### src/rtl/gio_pkg.sv
// Shared definitions for the GPIO interrupt controller.
// Contents: FSM state encoding, default port-bus register addresses,
//           position of the valid bit in the source-ID register, ID word helper.
package gio_pkg;

  // Controller FSM: waiting for work, interrupt raised, CPU inside its ISR.
  typedef enum logic [1:0] {
    ST_IDLE    = 2'd0,
    ST_ASSERT  = 2'd1,
    ST_SERVICE = 2'd2
  } gio_state_e;

  // Default port-bus addresses of the controller registers.
  localparam logic [7:0] GIO_ADDR_MASK = 8'h10;
  localparam logic [7:0] GIO_ADDR_PEND = 8'h11;
  localparam logic [7:0] GIO_ADDR_ID   = 8'h12;

  // Bit 7 of the ID register flags a capture the CPU has not read yet.
  localparam int ID_VLD_BIT = 7;

  // ID register format: {valid, 4'b0, source index}.
  function automatic logic [7:0] gio_id_word(input logic [2:0] idx);
    return {1'b1, 4'b0000, idx};
  endfunction

endpackage

### src/rtl/gio_prio_enc.sv
// Lowest-set-bit priority encoder (index 0 has the highest priority).
// Latency: purely combinational. Backpressure: none.
// Ports: req (N request bits) -> idx (3-bit index of lowest set bit, 0 if none), any (|req).
module gio_prio_enc #(
  parameter int N = 4
) (
  input  logic [N-1:0] req,
  output logic [2:0]   idx,
  output logic         any
);

  // Scan from the top down so the lowest set bit is the last one written.
  always_comb begin
    idx = 3'd0;
    any = 1'b0;
    for (int i = N - 1; i >= 0; i--) begin
      if (req[i]) begin
        idx = 3'(i);
        any = 1'b1;
      end
    end
  end

endmodule

### src/rtl/gio_int_ctrl.sv
// Interrupt controller: latches rising edges of N sources into pending, masks them,
//   drives the CPU interrupt line and captures the serviced source ID.
// Latency: source high at edge P0 sets pending at P0, interrupt rises at P1; reads land in port_out one edge after ren.
// Backpressure: none; the CPU paces the flow through interrupt_ack and register writes.
// Ports: clk/rst (async active-low), address/value_in/wen/ren port bus, int_src sources,
//        interrupt/interrupt_ack CPU handshake, port_out registered read data.
module gio_int_ctrl
  import gio_pkg::*;
#(
  parameter int         N         = 4,
  parameter logic [7:0] ADDR_MASK = GIO_ADDR_MASK,
  parameter logic [7:0] ADDR_PEND = GIO_ADDR_PEND,
  parameter logic [7:0] ADDR_ID   = GIO_ADDR_ID
) (
  input  logic         clk,
  input  logic         rst,
  input  logic [7:0]   address,
  input  logic [7:0]   value_in,
  input  logic         wen,
  input  logic         ren,
  input  logic [N-1:0] int_src,
  output logic         interrupt,
  input  logic         interrupt_ack,
  output logic [7:0]   port_out
);

  logic [N-1:0] src_q, src_d;
  logic [N-1:0] pend_q, pend_d;
  logic [N-1:0] mask_q, mask_d;
  logic [7:0]   id_q, id_d;
  logic [7:0]   port_q, port_d;
  logic         int_q, int_d;
  gio_state_e   state_q, state_d;

  logic [N-1:0] rise;
  logic [N-1:0] masked;
  logic [2:0]   prio_idx;
  logic         active;
  logic         wr_mask, wr_pend, rd_en;
  logic         capture;
  logic [7:0]   mask_ext, pend_ext;

  // Upper write-data bits beyond N have no storage.
  logic unused_value_in;
  assign unused_value_in = ^value_in;

  assign wr_mask = wen && (address == ADDR_MASK);
  assign wr_pend = wen && (address == ADDR_PEND);
  // A write in the same cycle suppresses the read entirely.
  assign rd_en   = ren && !wen;

  assign rise   = int_src & ~src_q;
  assign masked = pend_q & mask_q;

  gio_prio_enc #(.N(N)) u_prio (
    .req (masked),
    .idx (prio_idx),
    .any (active)
  );

  always_comb begin
    mask_ext = 8'h00;
    pend_ext = 8'h00;
    mask_ext[N-1:0] = mask_q;
    pend_ext[N-1:0] = pend_q;
  end

  // Source tracking, pending (set beats W1C) and mask.
  always_comb begin
    src_d  = int_src;
    pend_d = rise | (pend_q & ~(wr_pend ? value_in[N-1:0] : {N{1'b0}}));
    mask_d = wr_mask ? value_in[N-1:0] : mask_q;
  end

  // FSM next state.
  always_comb begin
    state_d = state_q;
    unique case (state_q)
      ST_IDLE: begin
        if (active) state_d = ST_ASSERT;
      end
      ST_ASSERT: begin
        // Losing the request wins over a coincident ack: nothing is left to service.
        if (!active)           state_d = ST_IDLE;
        else if (interrupt_ack) state_d = ST_SERVICE;
      end
      ST_SERVICE: begin
        // Any write to pending or mask marks the end of the ISR.
        if (wr_pend || wr_mask) state_d = ST_IDLE;
      end
      default: state_d = ST_IDLE;
    endcase
  end

  // FSM outputs: registered interrupt line and ID capture strobe.
  always_comb begin
    int_d   = (state_d == ST_ASSERT);
    capture = (state_q == ST_ASSERT) && active && interrupt_ack;
  end

  // Read path and ID register.
  always_comb begin
    port_d = port_q;
    id_d   = id_q;
    if (rd_en) begin
      if (address == ADDR_MASK) begin
        port_d = mask_ext;
      end else if (address == ADDR_PEND) begin
        port_d = pend_ext;
      end else if (address == ADDR_ID) begin
        // Return the value as it was, then drop valid so a re-read shows it consumed.
        port_d            = id_q;
        id_d[ID_VLD_BIT]  = 1'b0;
      end
    end
    if (capture) id_d = gio_id_word(prio_idx);
  end

  always_ff @(posedge clk or negedge rst) begin
    if (!rst) begin
      src_q   <= '0;
      pend_q  <= '0;
      mask_q  <= '0;
      id_q    <= 8'h00;
      port_q  <= 8'h00;
      int_q   <= 1'b0;
      state_q <= ST_IDLE;
    end else begin
      src_q   <= src_d;
      pend_q  <= pend_d;
      mask_q  <= mask_d;
      id_q    <= id_d;
      port_q  <= port_d;
      int_q   <= int_d;
      state_q <= state_d;
    end
  end

  assign interrupt = int_q;
  assign port_out  = port_q;

endmodule
### config.mk
export PLATFORM = asap7
export DESIGN_NAME = gio_int_ctrl
export DESIGN_NICKNAME = d
export VERILOG_FILES = /design/src/rtl/gio_pkg.sv /design/src/rtl/gio_prio_enc.sv /design/src/rtl/gio_int_ctrl.sv
export SDC_FILE = /design/constraint.sdc
export NUM_CORES = 1
export LEC_CHECK = 0
export BUFFER_PORTS_ARGS = -buffer_cell BUFx4_ASAP7_75t_R
export CORE_MARGIN = 1
export CORE_UTILIZATION = 35
export CORNER = BC
export CTS_CLUSTER_SIZE = 12
export DETAILED_ROUTE_END_ITERATION = 10
export PLACE_DENSITY = 0.69
export SLEW_MARGIN = 30
export SYNTH_ARGS = -nofsm -noshare
export SYNTH_HDL_FRONTEND = slang
export SYNTH_SLANG_ARGS = --single-unit
### constraint.sdc
# times in ps, capacitances in fF
create_clock -name clk -period 137 [get_ports clk]
set_clock_uncertainty 20 [all_clocks]
set_input_delay 20.55 -clock clk [delete_from_list [all_inputs] [get_ports clk]]
set_output_delay 20.55 -clock clk [all_outputs]
set_load 10 [all_outputs]
# Word level (Yosys, flattened, before mapping)
# Index checks and enable logic that the tools add are counted.
dict set report totals {
  register_bits 27
  wordCells 57
}
dict set report classes {
  n_eq_ne 8
  n_mux 22
  bitwise 6
  n_reduce_logical 13
}
# cell count
set ops {}
lappend ops {{$mux 8} 4}
lappend ops {{$eq 8x5->1 const B} 3}
lappend ops {{$mux 2} 8}
lappend ops {{$and 4x4->4} 3}
lappend ops {{$mux 1} 8}
lappend ops {{$not 4->4} 2}
lappend ops {{$pmux 2 s3} 1}
lappend ops {{$logic_and 1x1->1} 5}
lappend ops {{$eq 2x1->1 const B} 2}
lappend ops {{$mux 4} 1}
lappend ops {{$ne 2x2->1 const B} 2}
lappend ops {{$or 4x4->4} 1}
lappend ops {{$reduce_and 4->1} 1}
lappend ops {{$reduce_bool 2->1} 2}
lappend ops {{$reduce_bool 3->1} 1}
lappend ops {{$eq 2x2->1 const B} 1}
lappend ops {{$logic_not 2->1} 1}
lappend ops {{$reduce_and 2->1} 1}
lappend ops {{$logic_not 1->1} 1}
lappend ops {{$logic_or 1x1->1} 1}

# Depth between registers and ports, before layout
dict set report depth {
  word_depth 9
  mapped_depth 5
}

# Modules after synthesis
# A second synthesis with hierarchy kept.
dict set report unflattened {
  cells_unflattened 131
  area_unflattened_um2 18.764
}
# module n_inst cells_each area_per_inst_um2 seq_area_each_um2
set modules_own_cells {}
lappend modules_own_cells {gio_int_ctrl 1 123 18.094 8.719}
lappend modules_own_cells {gio_prio_enc 1 8 0.671 0.000}

# Least setup slack after synthesis
# No wires, ideal clock.
dict set report synth_path {
  path_type {register to register}
  from {register state_q[0]}
  to {register id_q[1]}
  setup_time_ps 14.6
  arrival_ps 139.8
  t_required_ps 102.4
  setup_slack_ps -37.4
  stages_incl_launch_ff 5
  period_less_slack_ps 174.4
  path_cell_list {DFFASRHQNx1 INVx1 AND3x1 AO21x1 AND2x2}
}
dict set report synth_between {
  elab_chain_cells 3
}
# item line_no
set synth_rtl {}
lappend synth_rtl {{start, declared} gio_int_ctrl.sv:33} ;# gio_state_e state_q, state_d;
lappend synth_rtl {{start signal, assigned} gio_int_ctrl.sv:135} ;# state_q <= state_d;
lappend synth_rtl {{$eq 2x1->1} gio_int_ctrl.sv:98} ;# capture = (state_q == ST_ASSERT) && active && interrupt_ack;
lappend synth_rtl {{$logic_and 1x1->1 (2 in a row)} gio_int_ctrl.sv:98}
lappend synth_rtl {{end signal, assigned} gio_int_ctrl.sv:132} ;# id_q <= id_d;
lappend synth_rtl {{end, declared} gio_int_ctrl.sv:30} ;# logic [7:0] id_q, id_d;
# No other way between the ends.
# A chain may end at the register's enable or synchronous reset.

==> impl_metrics.env <==
export IMPL_status="finished with violations"
export IMPL_violations="negative setup slack"
export IMPL_grt_total_usage_pct=6.18
export IMPL_final_setup_worst_slack_ps=-21.6
export IMPL_slew_headroom_pct=77.5
export IMPL_floorplan_die_width_um=9.08
export IMPL_worst_slew_pin_transition_ps=72.1
export IMPL_io_pins=34
export IMPL_numPortBuffers=26
export IMPL_drive_gt1_share_pct=46.7
export IMPL_final_common_cell="BUFx3_ASAP7_75t_R"
export IMPL_setup_violations=15
export IMPL_synth_cell_type_count=28
export IMPL_crit_reg2reg_launch="state_q[0]"
export IMPL_cts_path_max_buffers=2
export IMPL_crit_start="state_q[0]"
export IMPL_final_period_minus_worst_setup_slack_ps=159
export IMPL_synth_largest_area_cell="DFFASRHQNx1_ASAP7_75t_R"
export IMPL_worst_setup_path_type="reg2out"
export IMPL_post_route_clock_period_utilization_pct=116
export IMPL_clock_tree_htree_level_count=1
export IMPL_setup_repair_after_global_routing_missed_its_margin="true"
export IMPL_row_count=25
export IMPL_gp_congestion=0.517
export IMPL_detail_route_first_pass_iterations=2
export IMPL_route_detailed_vias_per_inst=5.54
export IMPL_dr_total_vias=1523
export IMPL_dp_slack_ps=-28.9
export IMPL_slew_violations=0
export IMPL_grt_pass1_wl_um=643
export IMPL_fin_nets=251
export IMPL_cts_inserted_buffers=3
export IMPL_chipHeight_um=9.08
export IMPL_route_detailed_wl_per_inst_um=1.38
export IMPL_drt_total_wl_um=380
export IMPL_drc_errors=0
export IMPL_detailedRoute_firstIterationViolations=11
export IMPL_area_of_combinational_cells_with_multiple_inputs_um2=8.19
export IMPL_post_synth_main_area_contributors="DFFASRHQNx1_ASAP7_75t_R 47%, AND4x1_ASAP7_75t_R 8.1%, INVx1_ASAP7_75t_R 5.5%"
export IMPL_cp_required_ps=96
export IMPL_startpoint_class_of_the_critical_path="flop"
export IMPL_final_antenna_net_count=0
export IMPL_timing_setup_tns_ps=-197
export IMPL_vdd_ir_drop_max_mv=4.75
export IMPL_final_cell_mix="32 x BUFx3_ASAP7_75t_R, 23 x BUFx2_ASAP7_75t_R, 22 x DFFASRHQNx1_ASAP7_75t_R, 22 x TIEHIx1_ASAP7_75t_R, 20 x BUFx4_ASAP7_75t_R"
export IMPL_filler_cell_count=266
export IMPL_cts_clk_slew_worst_paths_ps=28
export IMPL_die_area_um2=82.5
export IMPL_worst_path_max_fanout=3
export IMPL_worst_hold_check_path_type="in2reg"
export IMPL_worst_setup_path_end_kind="output port"
export IMPL_yosys_warnings=1
export IMPL_hpwlAfterDp_um=305
export IMPL_p_leak_uw=0.0163
export IMPL_average_cell_area_after_synthesis_um2=0.142
export IMPL_coreArea_um2=47.4
export IMPL_holdCritStartpoint="value_in[2]"
export IMPL_power_density_nw_per_um2=25500
export IMPL_synth_seq_area_share_pct=47.5
export IMPL_synthesis_instances=124
export IMPL_max_cap_viol_count=0
export IMPL_synth_seq_cells=22
export IMPL_insertedDiodeCount=0
export IMPL_max_freq_mhz=6310
export IMPL_whs_ps=1.34
export IMPL_cts_tree="done"
export IMPL_grt_pass1_vias=1501
export IMPL_worstSkewPairLatency_ps=36
export IMPL_mappedNetlistArea_um2=17.6
export IMPL_grt_remaining_overflow=0
export IMPL_syn_to_final_growth_pct=59.2
export IMPL_layout_area_seq_um2=8.34
export IMPL_floorplan_initialDensity_pct=37.1
export IMPL_cts_sinks=22
export IMPL_crit_arrival_ps=118
export IMPL_cts_root_buf="BUFx2_ASAP7_75t_R"
export IMPL_grt_max_degree=23
export IMPL_hold_violations=0
export IMPL_synth_top_cell_area_share_pct=47.5
synth_stat cells:
| library cell | number |
|---|---|
| OA22x2_ASAP7_75t_R | 2 |
| AO21x1_ASAP7_75t_R | 6 |
| AO22x2_ASAP7_75t_R | 2 |
| NAND3x1_ASAP7_75t_R | 2 |
| NOR2x1_ASAP7_75t_R | 3 |
| TIEHIx1_ASAP7_75t_R | 1 |
| AND3x1_ASAP7_75t_R | 1 |
| AND2x2_ASAP7_75t_R | 2 |
| OA211x2_ASAP7_75t_R | 2 |
| OAI22x1_ASAP7_75t_R | 1 |
| OR4x1_ASAP7_75t_R | 3 |
| OR3x1_ASAP7_75t_R | 3 |
| BUFx2_ASAP7_75t_R | 4 |
| BUFx6f_ASAP7_75t_R | 1 |
| TIELOx1_ASAP7_75t_R | 1 |
| AND4x1_ASAP7_75t_R | 14 |
| AND5x1_ASAP7_75t_R | 2 |
| OR2x2_ASAP7_75t_R | 1 |
| BUFx3_ASAP7_75t_R | 1 |
| INVx1_ASAP7_75t_R | 22 |
| AOI22x1_ASAP7_75t_R | 2 |
| AO32x1_ASAP7_75t_R | 1 |
| OR5x1_ASAP7_75t_R | 6 |
| OA21x2_ASAP7_75t_R | 2 |
| OAI21x1_ASAP7_75t_R | 6 |
| AOI21x1_ASAP7_75t_R | 1 |
| DFFASRHQNx1_ASAP7_75t_R | 22 |
| NAND2x1_ASAP7_75t_R | 10 |
area by class of cell:
type,count,area share (%)
clock buffers,4,1.41
inverters,22,3.65
multi-input cells,72,29.3
flip-flops and latches,22,29.8
well taps,50,5.21
tie cells,25,3.91
repair buffers,80,26.7
metal layers:
metal | up-vias | routed length [um] | track usage, %
M1 | 618 | - | -
M2 | 820 | 132 | 12.5
M3 | 70 | 193 | 13.4
M4 | 15 | 39 | 1.91
M5 | 0 | 15 | 2.11
M6 | 0 | 0 | 0
M7 | - | 0 | 0
where the power goes:
part,switching (uW),internal (uW)
sequential,22.4,241
clock,76.6,62.8
combinational,150,161
total,249,465
cells by family (layout without fill, tap and decap cells):
| logic type | Yosys count | count (layout) | share of synthesized area, % |
|---|---|---|---|
| buffers and inverters | 28 | 106 | 8.46 |
| and+or+nand+nor | 47 | 47 | 27.0 |
| DFF | 22 | 22 | 47.5 |
| AOI/OAI and AO/OA | 25 | 25 | 16.6 |
| other | 2 | 25 | 0.498 |
final timing paths:
check | to | slack [ps] | cells past startpoint
worst max-delay path | interrupt | -22 | 2
worst min-delay path | mask_q[2] | 1 | 4
worst max register to register | id_q[1] | -20 | 5
worst min register to register | id_q[7] | 19 | 1
max in group asynchronous | id_q[7] | 70 | 4
min in group asynchronous | port_out[0] | 9 | 4
per-stage QoR:
stage / instances / utilization, % / power, uW / area, um2
floorplan: 147 / - / 446 / 19.3
global placement: 236 / 51.6 / 515 / 24.5
detailed placement: 236 / 51.6 / 519 / 24.5
CTS: 268 / 57.7 / 700 / 27.4
global route: 275 / 59.0 / 736 / 28.0
finish: 275 / 59.0 / 714 / 28.0
sequential cells by signal, summed over array words and instances, names as in the netlist:
signal and cells:
src_q 4, pend_q 4, id_q 3, port_out 5
mask_q 4, state_q 2
timing repair:
item | 4_1_cts | 5_1_grt
setup buffers | 8 | 7
gates resized for setup | 15 | 0
hold endpoints to repair | 35 | 0
pin swaps | 6 | 4
hold buffers | 20 | 0
endpoints found under the setup margin | 13 | 15
worst max-delay path, cell delays in order, from the launching register on:
cell	delay, ps
DFFASRHQNx1_ASAP7_75t_R	54
INVx3_ASAP7_75t_R	10
BUFx6f_ASAP7_75t_R	17
No activity file was read; power rests on OpenSTA's default activity.
